==> config.mk <==
export PLATFORM = asap7
export DESIGN_NAME = i2c_poll_sequencer_flat
export DESIGN_NICKNAME = d
export VERILOG_FILES = /design/src/rtl/i2c_poll_sequencer_if.sv /design/src/rtl/i2c_poll_sequencer.sv /design/src/flat_wrapper.sv
export SDC_FILE = /design/constraint.sdc
export NUM_CORES = 1
export LEC_CHECK = 0
export ABC_AREA = 1
export BUFFER_PORTS_ARGS = -buffer_cell BUFx4_ASAP7_75t_R
export CAP_MARGIN = 10
export CELL_PAD_IN_SITES_DETAIL_PLACEMENT = 1
export CELL_PAD_IN_SITES_GLOBAL_PLACEMENT = 1
export CORE_MARGIN = 1.2
export CORE_UTILIZATION = 43
export CORNER = BC
export DETAILED_ROUTE_END_ITERATION = 12
export PLACE_DENSITY_LB_ADDON = 0.1
export SYNTH_ARGS = -nofsm -noshare
export SYNTH_HDL_FRONTEND = slang
export SYNTH_SLANG_ARGS = --single-unit
==> constraint.sdc <==
# times in ps, capacitances in fF
create_clock -name clock -period 270 [get_ports clock]
set_input_delay 54 -clock clock [delete_from_list [all_inputs] [get_ports clock]]
set_output_delay 54 -clock clock [all_outputs]
set_load 2 [all_outputs]
==> src/rtl/i2c_poll_sequencer_if.sv <==
// Handshake bundle between the poll sequencer and the low-level I2C master.
// The sequencer side drives the request fields; the master returns busy/done/nack and read data.
interface i2c_poll_sequencer_if #(
  parameter int MAX_BYTES = 6
);
  localparam int NB_W = $clog2(MAX_BYTES + 1);

  logic                   ll_start;
  logic                   ll_write;
  logic [6:0]             ll_dev_addr;
  logic [7:0]             ll_reg_addr;
  logic [NB_W-1:0]        ll_num_bytes;
  logic [7:0]             ll_wdata;
  logic                   ll_busy;
  logic                   ll_done;
  logic                   ll_nack;
  logic [8*MAX_BYTES-1:0] ll_rdata;

  modport master (
    output ll_start, ll_write, ll_dev_addr, ll_reg_addr, ll_num_bytes, ll_wdata,
    input  ll_busy, ll_done, ll_nack, ll_rdata
  );

  modport slave (
    input  ll_start, ll_write, ll_dev_addr, ll_reg_addr, ll_num_bytes, ll_wdata,
    output ll_busy, ll_done, ll_nack, ll_rdata
  );
endinterface

==> src/rtl/i2c_poll_sequencer.sv <==
// Poll sequencer for one I2C peripheral: two-write init, then per tick a pointer write,
// a conversion delay and an N-byte read. Failed transactions (NACK or timeout) abort to IDLE;
// MAX_FAILS consecutive failed polls force a re-init on the next tick.
// Optional build macro NUNCHUCK_DECODE_EN adds decoded nunchuck fields (needs MAX_BYTES >= 6).
//
// state | meaning
// IDLE  | waiting for a poll tick with enable=1
// INIT0 | write INIT_DATA0 to INIT_REG0
// INIT1 | write INIT_DATA1 to INIT_REG1, sets init_done on success
// PTR   | pointer-only write of READ_REG
// DLY   | conversion delay of READ_DELAY cycles
// RD    | read MAX_BYTES from READ_REG, publishes the sample on success
module i2c_poll_sequencer #(
  parameter int         CLK_HZ     = 50_000_000,
  parameter int         POLL_HZ    = 100,
  parameter int         MAX_BYTES  = 6,
  parameter logic [6:0] DEV_ADDR   = 7'h52,
  parameter logic [7:0] INIT_REG0  = 8'hF0,
  parameter logic [7:0] INIT_DATA0 = 8'h55,
  parameter logic [7:0] INIT_REG1  = 8'hFB,
  parameter logic [7:0] INIT_DATA1 = 8'h00,
  parameter logic [7:0] READ_REG   = 8'h00,
  parameter int         READ_DELAY = 10_000,
  parameter int         TIMEOUT    = 200_000,
  parameter int         MAX_FAILS  = 3
) (
  input  logic                   clock,
  input  logic                   rst,
  input  logic                   enable,
  i2c_poll_sequencer_if.master   ll,
  output logic [8*MAX_BYTES-1:0] sample_data,
  output logic                   sample_valid,
  output logic                   init_done,
  output logic [7:0]             fail_cnt,
  output logic                   overrun
`ifdef NUNCHUCK_DECODE_EN
  ,
  output logic [7:0]             stick_x,
  output logic [7:0]             stick_y,
  output logic [9:0]             accel_x,
  output logic [9:0]             accel_y,
  output logic [9:0]             accel_z,
  output logic                   z,
  output logic                   c
`endif
);

  localparam int POLL_DIV = CLK_HZ / POLL_HZ;
  localparam int TICK_W   = (POLL_DIV > 1) ? $clog2(POLL_DIV) : 1;
  localparam int NB_W     = $clog2(MAX_BYTES + 1);
  localparam int TMR_MAX  = (TIMEOUT > READ_DELAY) ? TIMEOUT : READ_DELAY;
  localparam int TMR_W    = $clog2(TMR_MAX + 1);
  localparam int FC_W     = (MAX_FAILS > 1) ? $clog2(MAX_FAILS + 1) : 1;

  typedef enum logic [2:0] {IDLE, INIT0, INIT1, PTR, DLY, RD} state_t;

  state_t            state;
  logic              waiting;   // transaction issued, waiting for ll_done or timeout
  logic [TMR_W-1:0]  tmr;       // shared down-counter: timeout in wait phase, delay in DLY
  logic [FC_W-1:0]   consec;
  logic [TICK_W-1:0] tick_cnt;
  logic              tick;
  logic              txn_fail;
  logic              txn_good;

  assign tick = (tick_cnt == TICK_W'(POLL_DIV - 1));

  // waiting is only ever set in INIT0/INIT1/PTR/RD, so it qualifies both outcomes
  assign txn_good = waiting && ll.ll_done && !ll.ll_nack;
  assign txn_fail = waiting && ((ll.ll_done && ll.ll_nack) || (!ll.ll_done && tmr == '0));

  // Free-running poll tick divider, independent of enable
  always_ff @(posedge clock) begin
    if (rst)       tick_cnt <= '0;
    else if (tick) tick_cnt <= '0;
    else           tick_cnt <= tick_cnt + 1'b1;
  end

  // Sequencer FSM with registered handshake and sample outputs
  always_ff @(posedge clock) begin
    if (rst) begin
      state           <= IDLE;
      waiting         <= 1'b0;
      tmr             <= '0;
      consec          <= '0;
      ll.ll_start     <= 1'b0;
      ll.ll_write     <= 1'b0;
      ll.ll_dev_addr  <= '0;
      ll.ll_reg_addr  <= '0;
      ll.ll_num_bytes <= '0;
      ll.ll_wdata     <= '0;
      sample_data     <= '0;
      sample_valid    <= 1'b0;
      init_done       <= 1'b0;
      fail_cnt        <= '0;
      overrun         <= 1'b0;
`ifdef NUNCHUCK_DECODE_EN
      stick_x <= '0;
      stick_y <= '0;
      accel_x <= '0;
      accel_y <= '0;
      accel_z <= '0;
      z       <= 1'b0;
      c       <= 1'b0;
`endif
    end else begin
      ll.ll_start  <= 1'b0;
      sample_valid <= 1'b0;
      // ticks outside IDLE are dropped, never queued
      if (tick && state != IDLE) overrun <= 1'b1;

      if (txn_fail) begin
        state   <= IDLE;
        waiting <= 1'b0;
        if (fail_cnt != 8'hFF) fail_cnt <= fail_cnt + 1'b1;
        if (state == PTR || state == RD) begin
          if (consec == FC_W'(MAX_FAILS - 1)) begin
            consec    <= '0;
            init_done <= 1'b0;
          end else begin
            consec <= consec + 1'b1;
          end
        end
      end else if (txn_good) begin
        waiting <= 1'b0;
        case (state)
          INIT0: state <= INIT1;
          INIT1: begin
            init_done <= 1'b1;
            state     <= IDLE;
          end
          PTR: begin
            tmr   <= TMR_W'(READ_DELAY - 1);
            state <= DLY;
          end
          default: begin
            sample_data  <= ll.ll_rdata;
            sample_valid <= 1'b1;
            consec       <= '0;
            state        <= IDLE;
`ifdef NUNCHUCK_DECODE_EN
            stick_x <= ll.ll_rdata[7:0];
            stick_y <= ll.ll_rdata[15:8];
            accel_x <= {ll.ll_rdata[23:16], ll.ll_rdata[43:42]};
            accel_y <= {ll.ll_rdata[31:24], ll.ll_rdata[45:44]};
            accel_z <= {ll.ll_rdata[39:32], ll.ll_rdata[47:46]};
            z       <= ~ll.ll_rdata[40];
            c       <= ~ll.ll_rdata[41];
`endif
          end
        endcase
      end else begin
        case (state)
          IDLE: begin
            // a late ll_done from a timed-out transaction lands here and is ignored
            if (tick && enable) begin
              waiting <= 1'b0;
              state   <= init_done ? PTR : INIT0;
            end
          end
          DLY: begin
            if (tmr == '0) begin
              waiting <= 1'b0;
              state   <= RD;
            end else begin
              tmr <= tmr - 1'b1;
            end
          end
          default: begin
            if (!waiting) begin
              if (!ll.ll_busy) begin
                // request fields change only here, so they stay stable until ll_done
                ll.ll_start    <= 1'b1;
                ll.ll_dev_addr <= DEV_ADDR;
                waiting        <= 1'b1;
                tmr            <= TMR_W'(TIMEOUT - 1);
                case (state)
                  INIT0: begin
                    ll.ll_write     <= 1'b1;
                    ll.ll_reg_addr  <= INIT_REG0;
                    ll.ll_num_bytes <= NB_W'(1);
                    ll.ll_wdata     <= INIT_DATA0;
                  end
                  INIT1: begin
                    ll.ll_write     <= 1'b1;
                    ll.ll_reg_addr  <= INIT_REG1;
                    ll.ll_num_bytes <= NB_W'(1);
                    ll.ll_wdata     <= INIT_DATA1;
                  end
                  PTR: begin
                    ll.ll_write     <= 1'b1;
                    ll.ll_reg_addr  <= READ_REG;
                    ll.ll_num_bytes <= '0;
                    ll.ll_wdata     <= 8'h00;
                  end
                  default: begin
                    ll.ll_write     <= 1'b0;
                    ll.ll_reg_addr  <= READ_REG;
                    ll.ll_num_bytes <= NB_W'(MAX_BYTES);
                    ll.ll_wdata     <= 8'h00;
                  end
                endcase
              end
            end else begin
              tmr <= tmr - 1'b1;
            end
          end
        endcase
      end
    end
  end

endmodule

==> src/flat_wrapper.sv <==
// flat-port wrapper written by rule: the top's interface ports become plain ports
module i2c_poll_sequencer_flat 
#(
  parameter int         CLK_HZ     = 50_000_000,
  parameter int         POLL_HZ    = 100,
  parameter int         MAX_BYTES  = 6,
  parameter logic [6:0] DEV_ADDR   = 7'h52,
  parameter logic [7:0] INIT_REG0  = 8'hF0,
  parameter logic [7:0] INIT_DATA0 = 8'h55,
  parameter logic [7:0] INIT_REG1  = 8'hFB,
  parameter logic [7:0] INIT_DATA1 = 8'h00,
  parameter logic [7:0] READ_REG   = 8'h00,
  parameter int         READ_DELAY = 10_000,
  parameter int         TIMEOUT    = 200_000,
  parameter int         MAX_FAILS  = 3
)
  (clock, rst, enable, sample_data, sample_valid, init_done, fail_cnt, overrun, ll_ll_start, ll_ll_write, ll_ll_dev_addr, ll_ll_reg_addr, ll_ll_num_bytes, ll_ll_wdata, ll_ll_busy, ll_ll_done, ll_ll_nack, ll_ll_rdata);
  i2c_poll_sequencer_if #(.MAX_BYTES(MAX_BYTES)) ll_i ();
  input  logic clock;
  input  logic rst;
  input  logic enable;
  output logic [8*MAX_BYTES-1:0] sample_data;
  output logic sample_valid;
  output logic init_done;
  output logic [7:0] fail_cnt;
  output logic overrun;
  output wire logic [$bits(ll_i.ll_start)-1:0] ll_ll_start;
  output wire logic [$bits(ll_i.ll_write)-1:0] ll_ll_write;
  output wire logic [$bits(ll_i.ll_dev_addr)-1:0] ll_ll_dev_addr;
  output wire logic [$bits(ll_i.ll_reg_addr)-1:0] ll_ll_reg_addr;
  output wire logic [$bits(ll_i.ll_num_bytes)-1:0] ll_ll_num_bytes;
  output wire logic [$bits(ll_i.ll_wdata)-1:0] ll_ll_wdata;
  input wire logic [$bits(ll_i.ll_busy)-1:0] ll_ll_busy;
  input wire logic [$bits(ll_i.ll_done)-1:0] ll_ll_done;
  input wire logic [$bits(ll_i.ll_nack)-1:0] ll_ll_nack;
  input wire logic [$bits(ll_i.ll_rdata)-1:0] ll_ll_rdata;
  assign ll_ll_start = ll_i.ll_start;
  assign ll_ll_write = ll_i.ll_write;
  assign ll_ll_dev_addr = ll_i.ll_dev_addr;
  assign ll_ll_reg_addr = ll_i.ll_reg_addr;
  assign ll_ll_num_bytes = ll_i.ll_num_bytes;
  assign ll_ll_wdata = ll_i.ll_wdata;
  assign ll_i.ll_busy = ll_ll_busy;
  assign ll_i.ll_done = ll_ll_done;
  assign ll_i.ll_nack = ll_ll_nack;
  assign ll_i.ll_rdata = ll_ll_rdata;
  i2c_poll_sequencer #(.CLK_HZ(CLK_HZ), .POLL_HZ(POLL_HZ), .MAX_BYTES(MAX_BYTES), .DEV_ADDR(DEV_ADDR), .INIT_REG0(INIT_REG0), .INIT_DATA0(INIT_DATA0), .INIT_REG1(INIT_REG1), .INIT_DATA1(INIT_DATA1), .READ_REG(READ_REG), .READ_DELAY(READ_DELAY), .TIMEOUT(TIMEOUT), .MAX_FAILS(MAX_FAILS)) u_core (.clock(clock), .rst(rst), .enable(enable), .ll(ll_i), .sample_data(sample_data), .sample_valid(sample_valid), .init_done(init_done), .fail_cnt(fail_cnt), .overrun(overrun));
endmodule
# After elaboration in Yosys (flattened, before gate mapping)
# Cells that the tools add are included.
dict set report totals {
  ff_bits 124
  input_bits 54
  output_inout_bits 87
}
dict set report op_classes {
  n_addsub 4
  n_eq_ne 19
  mux 32
  bitwise 6
  reduce_logical 33
}
# operator n
set ops {}
lappend ops {{two-way mux 18 bit} 5}
lappend ops {{one-hot mux 18 bit (2 select lines)} 1}
lappend ops {{adder 19 x 1 -> 19 bit, second input constant} 1}
lappend ops {{== test 19 bit, second input constant} 1}
lappend ops {{zero test 18 bit} 1}
lappend ops {{one-hot mux 3 bit (2 select lines)} 3}
lappend ops {{subtractor 18 x 1 -> 18 bit, second input constant} 1}
lappend ops {{one-hot mux 8 bit (2 select lines)} 1}
lappend ops {{two-way mux 2 bit} 6}
lappend ops {{two-way mux 1 bit} 11}
lappend ops {{AND reduction 5 bit} 2}
lappend ops {{two-way mux 3 bit} 3}
lappend ops {{AND reduction 3 bit} 3}
lappend ops {{OR reduction 3 bit} 3}
lappend ops {{adder 8 x 1 -> 8 bit, second input constant} 1}
lappend ops {{inequality test 2 x 1 -> 1 bit, second input constant} 4}
lappend ops {{inequality test 8 bit, second input constant} 1}
lappend ops {{OR reduction 2 bit} 4}
lappend ops {{logical AND 1 bit} 7}
lappend ops {{two-way mux 7 bit} 1}
lappend ops {{== test 3 x 2 -> 1 bit, second input constant} 2}
lappend ops {{== test 3 bit, second input constant} 2}
lappend ops {{inequality test 2 bit, second input constant} 3}
lappend ops {{inequality test 3 x 1 -> 1 bit, second input constant} 2}
lappend ops {{15 further kinds} 25}

# Longest topological paths before layout
# Gate-level depths: netlist of the first run.
dict set report logic_depth {
  word_depth 6
  ltp_mapped 11
  ltp_nobuf 10
}

# Worst setup path before layout of the first run
# Ideal clock, no wire load.
dict set report synth_timing {
  path_kind {register -> register}
  start {register u_core.tmr[9]}
  end {register u_core.tmr[0]}
  setup_time_ps 13.9
  arrival_ps 232.2
  slack_ps 23.9
  path_stages_with_launch 12
  synth_period_minus_slack_ps 246.1
  cell_sequence {DFFHQNx1 > NAND2x2 > NOR2x1 > NAND2x2 > NOR2x2 > AOI21x1 > OAI21x1 > BUFx6f > AOI21x1 > BUFx6f > NAND2x1 > AOI21x1}
}
dict set report synth_between {
  elab_chain_len 6
  word_cells_on_any_way 7
  classes_between {eq/ne (1); bitwise (1); reduce/logical (5)}
}
# item line
set synth_rtl {}
lappend synth_rtl {{start, declared} i2c_poll_sequencer.sv:59} ;# logic [TMR_W-1:0] tmr;
lappend synth_rtl {{start signal, assigned} i2c_poll_sequencer.sv:133} ;# tmr <= TMR_W'(READ_DELAY - 1);
lappend synth_rtl {{start signal, assigned} i2c_poll_sequencer.sv:166} ;# tmr <= tmr - 1'b1;
lappend synth_rtl {{start signal, assigned} i2c_poll_sequencer.sv:176} ;# tmr <= TMR_W'(TIMEOUT - 1);
lappend synth_rtl {{zero test 18 bit *} {i2c_poll_sequencer.sv:70, i2c_poll_sequencer.sv:162}}
lappend synth_rtl {{logical AND 1 bit} i2c_poll_sequencer.sv:70} ;# assign txn_fail = waiting && ((ll.ll_done && ll.ll_nack) || (!ll.ll_done && tmr == '0));
lappend synth_rtl {{logical OR 1 bit} i2c_poll_sequencer.sv:70}
lappend synth_rtl {{logical AND 1 bit} i2c_poll_sequencer.sv:70}
lappend synth_rtl {{NOT 1 bit (no line)} -}
lappend synth_rtl {{AND reduction 5 bit (no line) *} -}
# Every way passes the cells marked *; elsewhere a longest branch is shown, timed or not.
# A chain may end at the register's enable or synchronous reset.

# Final worst setup path of the first run
dict set report layout_timing {
  start {register u_core.tmr[9]}
  end {register u_core.fail_cnt[6]}
}
dict set report layout_between {
  elab_chain_len 5
}
# item line
set layout_rtl {}
lappend layout_rtl {{zero test 18 bit} i2c_poll_sequencer.sv:70}
lappend layout_rtl {{logical AND 1 bit} i2c_poll_sequencer.sv:70}
lappend layout_rtl {{logical OR 1 bit} i2c_poll_sequencer.sv:70}
lappend layout_rtl {{logical AND 1 bit} i2c_poll_sequencer.sv:70}
lappend layout_rtl {{AND reduction 2 bit (no line)} -}
lappend layout_rtl {{end signal, assigned} i2c_poll_sequencer.sv:115} ;# if (fail_cnt != 8'hFF) fail_cnt <= fail_cnt + 1'b1;
lappend layout_rtl {{end, declared} i2c_poll_sequencer.sv:34} ;# output logic [7:0] fail_cnt,
# Every way passes these cells.

==> results_dict.tcl, run 1 <==
set metrics [dict create \
    status "finished, final reports clean" \
    m4_length_um 154 \
    yosysWarnings 1 \
    synthTopCellsByArea "DFFHQNx1, NAND2x1, AOI21x1, OA211x2, INVx1" \
    viasPerCell 6.330 \
    postCtsSetupRepairBufs 0 \
    postRouteAntennaNets 0 \
    hold_buffers 0 \
    cts_sinks 109 \
    hold_path_end "u_core.sample_data[37]" \
    syn_to_final_growth_pct 20.75 \
    hold_start "ll_ll_rdata[37]" \
    slowest_delay_ps 53 \
    most-common-layout-cells "BUFx4, INVx1, NAND2x1, DFFHQNx1, AOI21x1" \
    holdCritPathClass "in -> reg" \
    diodes 0 \
    hold_viol_final 0 \
    fin_ws_ps 22.69 \
    p_per_area_mw_per_mm2 22720 \
    cts_inserted_buffers 9 \
    power.switching_uw 926.3 \
    grt-ovfl-total 0 \
    initial_core_util 0.4383 \
    first_global_vias 5885 \
    cts_htree_levels 3 \
    port-buffer-count 131 \
    max_slew.worst_pin.slew_ps 101.8 \
    final_core_util 0.5293 \
    path_cells "NAND2x2, NOR2x1, NAND2x2, NOR2x2, AOI21x1, NOR2x1, NAND2x1, BUFx3, NAND2x1, AOI21x1" \
    synth.top_cell.area_share 0.3795 \
    critical_path.slowest_cell "DFFHQNx1" \
    std_cell_rows 51 \
    reg2reg_from "u_core.tmr[9]" \
    dp_slack_ps 27.41 \
    wl_m3_um 803 \
    final_layout_size_suffix_gt1_frac 0.3204 \
    die_area_um2 267.5 \
    path_class "reg -> reg" \
    final_net_count 873 \
    skew_ps 4.448 \
    clk_path_buf_depth 2 \
    seqPwrFrac 0.335 \
    drt_iter0_drc 110 \
    holdWs_ps 25.10 \
    ys_seq_area_frac 0.3795 \
    p_leak_nw 66.75 \
    yosysTopAreaCell "DFFHQNx1" \
    crit_family "simple AND/OR/NAND/NOR gates" \
    place_hpwl_um 1386 \
    tns_ps 0 \
    finalSetupViolations 0 \
    critPathMaxFanout 6 \
    grt_pass1_wl_um 2857 \
    clockPowerShare 0.197 \
    post_cts_resized 0 \
    avgSynthCellArea_um2 0.1190 \
    cts_tree "done" \
    first_pass_iters 4 \
    syn_inst 704 \
    die_h_um 16.36 \
    wl_um 1780 \
    place.gp.congestion 0.5600 \
    slew_headroom 0.6819 \
    start_kind "flop" \
    cp.buffers_inverters 1 \
    max_clock_freq_mhz 4044 \
    drc 0 \
    ff2ff_setup_slack_ps 23 \
    layout_commonest_cell "BUFx4" \
    ff2ff_path_depth 10 \
    num_io_pins 141 \
    grt_max_degree 55 \
    grt_usage 0.08196 \
    crit_path_end_kind "flop" \
    cap_violations 0 \
    clk_pin_slew_ps 26 \
    crit_required_ps 309 \
    root_buffer "BUFx4" \
    period_needed_ps 247.3 \
    coreArea_um2 191.1 \
    hold_depth 2 \
    vias 5862 \
    m2_length_um 762 \
    intPower_mw 1.371 \
    peakVddDrop_mv 7.224 \
    drt-wirelength-per-cell_um 1.922 \
    cp.arrival_ps 286 \
    fin_crit_sh 0.9159 \
    ys_seq_elements 109 \
    finalMaxSlewViolations 0 \
    timing.rr.end "u_core.fail_cnt[6]" \
    switching_share 0.4032 \
    rsz0062_at_grt "false" \
    synth_cell_types 27 \
    syn-cell-area_um2 83.76 \
    clk_latency_ps 52 \
    die_w_um 16.36 \
    pwr-share-comb 0.468 \
]
==> registers in the layout, indices dropped and copies added (netlist names) <==
| register | count |
|---|---|
| u_core.consec | 2 |
| u_core.fail_cnt | 8 |
| u_core.init_done | 1 |
| u_core.ll.ll_dev_addr | 1 |
| u_core.ll.ll_num_bytes | 1 |
| u_core.ll.ll_reg_addr | 2 |
| u_core.ll.ll_start | 1 |
| u_core.ll.ll_wdata | 1 |
| u_core.ll.ll_write | 1 |
| u_core.overrun | 1 |
| u_core.sample_data | 48 |
| u_core.sample_valid | 1 |
| u_core.state | 3 |
| u_core.tick_cnt | 19 |
| u_core.tmr | 18 |
| u_core.waiting | 1 |
==> synth_stat cells <==
master    instances
AOI211x1          1
INVx1           127
OR4x1             4
OR3x1             2
NAND2x1         125
AND2x2           20
AND4x1            4
INVx2             1
OA211x2          49
OA21x2           10
AND5x1            1
BUFx2            48
XOR2x2           13
NOR2x2            2
BUFx6f            2
BUFx3             1
NOR3x1            4
AOI21x1          51
OR2x2             1
AND3x1           24
TIELOx1           1
NAND3x1           2
NAND2x2           4
NOR2x1           40
OAI21x1          38
DFFHQNx1        109
AO21x1           20
==> metal layers <==
metal,GRT usage,part of all wire,vias to the layer above
M5,0.02326,0.034,0
M2,0.1941,0.43,3145
M3,0.1606,0.45,224
M1,-,-,2426
M4,0.02148,0.087,67
M7,0,0,-
M6,0,0,0
==> worst max path at each step <==
stage | start | to | slack, ps | depth (start not counted)
floorplan | u_core.tmr[9] | u_core.tmr[0] | 24 | 11
global placement | u_core.tmr[9] | u_core.fail_cnt[3] | 34 | 10
detailed placement | u_core.tmr[9] | u_core.fail_cnt[2] | 27 | 10
CTS | u_core.tmr[9] | u_core.fail_cnt[2] | 22 | 10
global route | u_core.tmr[9] | u_core.fail_cnt[1] | 11 | 10
finish | u_core.tmr[9] | u_core.fail_cnt[6] | 23 | 10
==> area by class of cell <==
type	count	area, um^2
Multi-Input combinational cell	415	42.46
Timing Repair Buffer	147	15.00
Clock buffer	12	2.027
Sequential cell	109	31.78
Clock inverter	4	0.8894
Fill cell	1351	89.96
Tie cell	9	0.3937
Inverter	128	5.613
Tap cell	102	2.974
==> metrics by stage <==
stage                     instance area (um^2)  power [mW]  cells
after detailed placement                 98.23       1.876    910
after floorplan                          84.11       1.706    712
after global placement                   98.23       1.863    910
final                                    101.1       2.298    926
after global routing                     101.1       2.382    926
after CTS                                101.1       2.313    926
==> kinds of logic (layout without fill, tap and decap cells) <==
kind of cell | Yosys count | in the layout | share of synthesized area
AOI/OAI and AO/OA | 169 | 169 | 0.2273
xor gates and xnor gates | 13 | 13 | 0.02489
buffers and inverters | 179 | 291 | 0.1133
DFF | 109 | 109 | 0.3795
other | 1 | 9 | 0.0005222
and+or+nand+nor | 233 | 233 | 0.2545
==> power by group through the flow <==
stage | registers, mW | clock network (mW) | logic, mW
2_1_floorplan | 0.791 | 0 | 0.915
3_5_place_dp | 0.797 | 0 | 1.08
3_3_place_gp | 0.796 | 0 | 1.07
5_1_grt | 0.775 | 0.477 | 1.13
4_1_cts | 0.771 | 0.460 | 1.08
6_report | 0.771 | 0.452 | 1.08
==> worst register-to-register path, stage delays in order (launching register included) <==
cell      delay [ps]
DFFHQNx1          53
NAND2x2           20
NOR2x1            19
NAND2x2           18
NOR2x2            17
AOI21x1           16
NOR2x1            22
NAND2x1           28
BUFx3             24
NAND2x1           10
AOI21x1            9
No activity file was read; power rests on OpenSTA's default activity.
==> run 2, diff against run 1 <==
- CORE_UTILIZATION: 43 -> 44
- CTS_BUF_LIST: not set -> BUFx2_ASAP7_75t_R BUFx4_ASAP7_75t_R BUFx8_ASAP7_75t_R
==> results_dict.tcl, run 2 (same netlist as run 1, synthesis figures left out) <==
set metrics [dict create \
    final_layout_size_suffix_gt1_frac 0.3187 \
    diodes 0 \
    clk_pin_slew_ps 27 \
    largest-register "u_core.sample_data" \
    port-buffer-count 131 \
    postRouteAntennaNets 0 \
    tns_ps 0 \
    status "finished, final reports clean" \
    layout_commonest_cell "BUFx4" \
    first_pass_iters 4 \
    start_kind "flop" \
    place_hpwl_um 1370 \
    cts_inserted_buffers 9 \
    intPower_mw 1.271 \
    cts_tree "done" \
    vias 5929 \
    cp.arrival_ps 290 \
    wl_um 1782 \
    seqPwrFrac 0.351 \
    wl_m3_um 816 \
    p_per_area_mw_per_mm2 21980 \
    hold_viol_final 0 \
    p_leak_nw 65.46 \
    clk_latency_ps 52 \
    dpl.cell_count 906 \
    cts_sinks 109 \
    cts_htree_levels 3 \
    die_area_um2 262.3 \
    syn_to_final_growth_pct 19.22 \
    slew_headroom 0.6868 \
    fin_crit_sh 0.9183 \
    place.gp.congestion 0.5529 \
    viasPerCell 6.431 \
    most-common-layout-cells "BUFx4, INVx1, NAND2x1, DFFHQNx1, AOI21x1" \
    coreArea_um2 185.2 \
    path_class "reg -> reg" \
    instances_no_fill 922 \
    drc 0 \
    drt_iter0_drc 157 \
    finalMaxSlewViolations 0 \
    initial_core_util 0.4524 \
    stdcell_area_um2 99.86 \
    die_w_um 16.20 \
    postCtsSetupRepairBufs 0 \
    m4_length_um 118 \
    dp_slack_ps 24.20 \
    root_buffer "BUFx4" \
    holdCritPathClass "in -> reg" \
    grt_max_degree 52 \
    clk_path_buf_depth 2 \
    grt_usage 0.08282 \
    peakVddDrop_mv 6.946 \
    die_h_um 16.20 \
    grt-ovfl-total 0 \
    cap_violations 0 \
    finalSetupViolations 0 \
    switching_share 0.4212 \
    clockPowerShare 0.159 \
    hold_buffers 0 \
    max_clock_freq_mhz 4033 \
    power.switching_uw 924.6 \
    drt-wirelength-per-cell_um 1.933 \
    crit_path_end_kind "flop" \
    largestRegisters "u_core.sample_data (48), u_core.tick_cnt (19), u_core.tmr (18)" \
    skew_ps 4.525 \
    critPathMaxFanout 6 \
    post_cts_resized 0 \
    std_cell_rows 50 \
    period_needed_ps 247.9 \
    rsz0062_at_grt "false" \
    num_io_pins 141 \
    largest_register_ffs 48 \
    final_net_count 871 \
    grt_pass1_wl_um 2849 \
    max_slew.worst_pin.slew_ps 100.2 \
    post_dp_cell_area_um2 97.93 \
    m2_length_um 784 \
    first_global_vias 5860 \
    pwr-share-comb 0.490 \
    fin_ws_ps 22.07 \
    crit_required_ps 313 \
]
[run 2: final cells by class]
cell class                      instances  area (um^2)
Multi-Input combinational cell        415        42.46
Tap cell                              100        2.916
Clock inverter                          6       0.8311
Sequential cell                       109        31.78
Clock buffer                           10        1.094
Fill cell                            1362        85.31
Timing Repair Buffer                  145        14.77
Inverter                              128        5.613
Tie cell                                9       0.3937
[run 2: final timing paths]
path                  startpoint                endpoint  slack (ps)  cells past startpoint
max                u_core.tmr[0]      u_core.fail_cnt[5]          22                     10
min reg2reg  u_core.tick_cnt[17]     u_core.tick_cnt[17]          38                      1
min              ll_ll_rdata[25]  u_core.sample_data[25]          25                      2
max reg2reg        u_core.tmr[0]      u_core.fail_cnt[5]          22                     10
[run 2: critical path, cell delays in order, from the launching register on]
cell and delay [ps]:
DFFHQNx1 51, NAND2x2 21, NOR2x2 18, NAND2x2 17, NOR2x2 12, AOI21x1 14
NOR2x1 23, NAND2x1 36, BUFx3 23, OAI21x1 9, AOI21x1 11
[run 2: routing by layer]
layer,GRT usage,vias to the layer above,part of all wire
M3,0.1585,255,0.46
M7,0,-,0
M6,0,0,0
M5,0.02554,0,0.035
M1,-,2422,-
M4,0.02040,67,0.066
M2,0.1995,3185,0.44
[run 2: power by group through the flow]
stage                     logic (mW)  clock network, mW  registers, mW
final                           1.08              0.348          0.771
after global routing            1.13              0.373          0.776
after CTS                       1.08              0.356          0.771
after detailed placement        1.08                  0          0.797
after global placement          1.07                  0          0.796
after floorplan                0.915                  0          0.791
[run 2: stage by stage]
step | total power, mW | utilization | hold slack (ps)
floorplan | 1.706 | - | 35.13
global placement | 1.863 | 0.5289 | 36.18
detailed placement | 1.876 | 0.5289 | 36.50
CTS | 2.209 | 0.5393 | 23.60
global route | 2.274 | 0.5393 | 21.45
finish | 2.195 | 0.5393 | 24.74
==> run 3, diff against run 2 <==
- CORE_UTILIZATION: 44 -> 47
- clock period: 270 -> 290 ps (I/O delays scaled with it)
==> results_dict.tcl, run 3 (same netlist as run 1, synthesis figures left out) <==
set metrics [dict create \
    status "finished, final reports clean" \
    holdCritPathClass "in -> reg" \
    post_cts_resized 0 \
    place_hpwl_um 1372 \
    crit_required_ps 332 \
    finalSetupViolations 0 \
    coreArea_um2 172.2 \
    dpl.cell_count 900 \
    viasPerCell 6.453 \
    cp.arrival_ps 322 \
    final_core_util 0.5783 \
    grt_max_degree 67 \
    largest-register "u_core.sample_data" \
    cts_sinks 109 \
    diodes 0 \
    hold_viol_final 0 \
    die_h_um 15.75 \
    layout_commonest_cell "BUFx4" \
    tns_ps 0 \
    critPathMaxFanout 66 \
    die_area_um2 248.0 \
    stdcell_area_um2 99.55 \
    m4_usage 0.02084 \
    clk_latency_ps 51 \
    top_usage_layer "M2" \
    most-common-layout-cells "BUFx4, INVx1, NAND2x1, DFFHQNx1, AOI21x1" \
    rsz0062_at_grt "false" \
    postCtsSetupRepairBufs 0 \
    path_cells "INVx1, AND3x1, INVx1, AO21x2, BUFx6f, NAND2x1, OA211x2" \
    period_needed_ps 280.3 \
    initial_core_util 0.4865 \
    place.gp.congestion 0.5790 \
    critical_path.slowest_cell "DFFHQNx1" \
    p_per_area_mw_per_mm2 20420 \
    path_class "reg -> reg" \
    cts_htree_levels 3 \
    grt-ovfl-total 0 \
    drt-wirelength-per-cell_um 1.925 \
    first_global_vias 5823 \
    die_w_um 15.75 \
    cts_tree "done" \
    std_cell_rows 48 \
    postRouteAntennaNets 0 \
    crit_top_cell "INVx1" \
    first_pass_iters 4 \
    slowest_delay_ps 49 \
    instances_no_fill 916 \
    cap_violations 0 \
    final_layout_size_suffix_gt1_frac 0.3171 \
    cts_inserted_buffers 9 \
    crit_path_end_kind "flop" \
    max_slew.worst_pin.slew_ps 134.3 \
    slew_headroom 0.5802 \
    syn_to_final_growth_pct 18.85 \
    fin_crit_sh 0.9667 \
    final_net_count 869 \
    port-buffer-count 131 \
    vias 5911 \
    drc 0 \
    drt_iter0_drc 145 \
    num-fill-cells 1295 \
    ff2ff_setup_slack_ps 10 \
    start_kind "flop" \
    root_buffer "BUFx4" \
    clk_path_buf_depth 2 \
    grt_util_m2 0.2092 \
    hold_buffers 0 \
    post_dp_cell_area_um2 97.64 \
    peakVddDrop_mv 5.900 \
    grt_pass1_wl_um 2826 \
    grt_use_m3 0.1691 \
    max_clock_freq_mhz 3567 \
    finalMaxSlewViolations 0 \
    num_io_pins 141 \
    largest_register_ffs 48 \
    regArea_um2 31.78 \
    clk_pin_slew_ps 23 \
    multiInputGateArea_um2 42.46 \
    wl_um 1763 \
    holdWs_ps 27.09 \
    grt_usage 0.08686 \
    largestRegisters "u_core.sample_data (48), u_core.tick_cnt (19), u_core.tmr (18)" \
    skew_ps 4.316 \
    p_leak_nw 65.17 \
]
run 3: changes by cell type in the layout (fill, tap and decap cells not counted), sizes merged:
cell	delta
INV	-2
run 3: worst paths after layout:
path / cells past startpoint / from / to
worst max-delay path: 7 / u_core.waiting / u_core.sample_data[23]
worst min-delay path: 2 / rst / u_core.consec[0]
worst max register to register: 7 / u_core.waiting / u_core.sample_data[23]
worst min register to register: 1 / u_core.fail_cnt[5] / u_core.fail_cnt[5]
run 3: cell type report:
| type | instances | share of cell area |
|---|---|---|
| Clock buffer | 12 | 0.01347 |
| Clock inverter | 4 | 0.005712 |
| Inverter | 128 | 0.05639 |
| Multi-Input combinational cell | 415 | 0.4265 |
| Sequential cell | 109 | 0.3193 |
| Tap cell | 96 | 0.02812 |
| Tie cell | 9 | 0.003954 |
| Timing Repair Buffer | 143 | 0.1466 |
run 3: per-layer routing:
layer  wire (um)  vias up
M1             -     2418
M2           763     3174
M3           811      257
M4           130       62
M5            58        0
M6             0        0
M7             0        -
run 3: report_power, final:
group	total [mW]	leakage [nW]	internal (mW)	switching (mW)
Combinational	1.00	45.9	0.406	0.593
Clock	0.316	1.31	0.120	0.196
Sequential	0.717	17.9	0.664	0.0536
Total	2.03	65.2	1.19	0.843
run 3: stage by stage:
stage	total power [mW]	worst slack (ps)
final	2.033	9.652
after global routing	2.106	10.17
after CTS	2.044	21.99
after detailed placement	1.740	20.19
after global placement	1.709	23.80
after floorplan	1.588	43.93
run 3: critical path, delay by kind of cell, from the launching register on:
| family | cells | cell delay (ps) |
|---|---|---|
| compound gates | 2 | 48 |
| buf+inv | 3 | 68 |
| flops | 1 | 49 |
| simple gates | 2 | 67 |
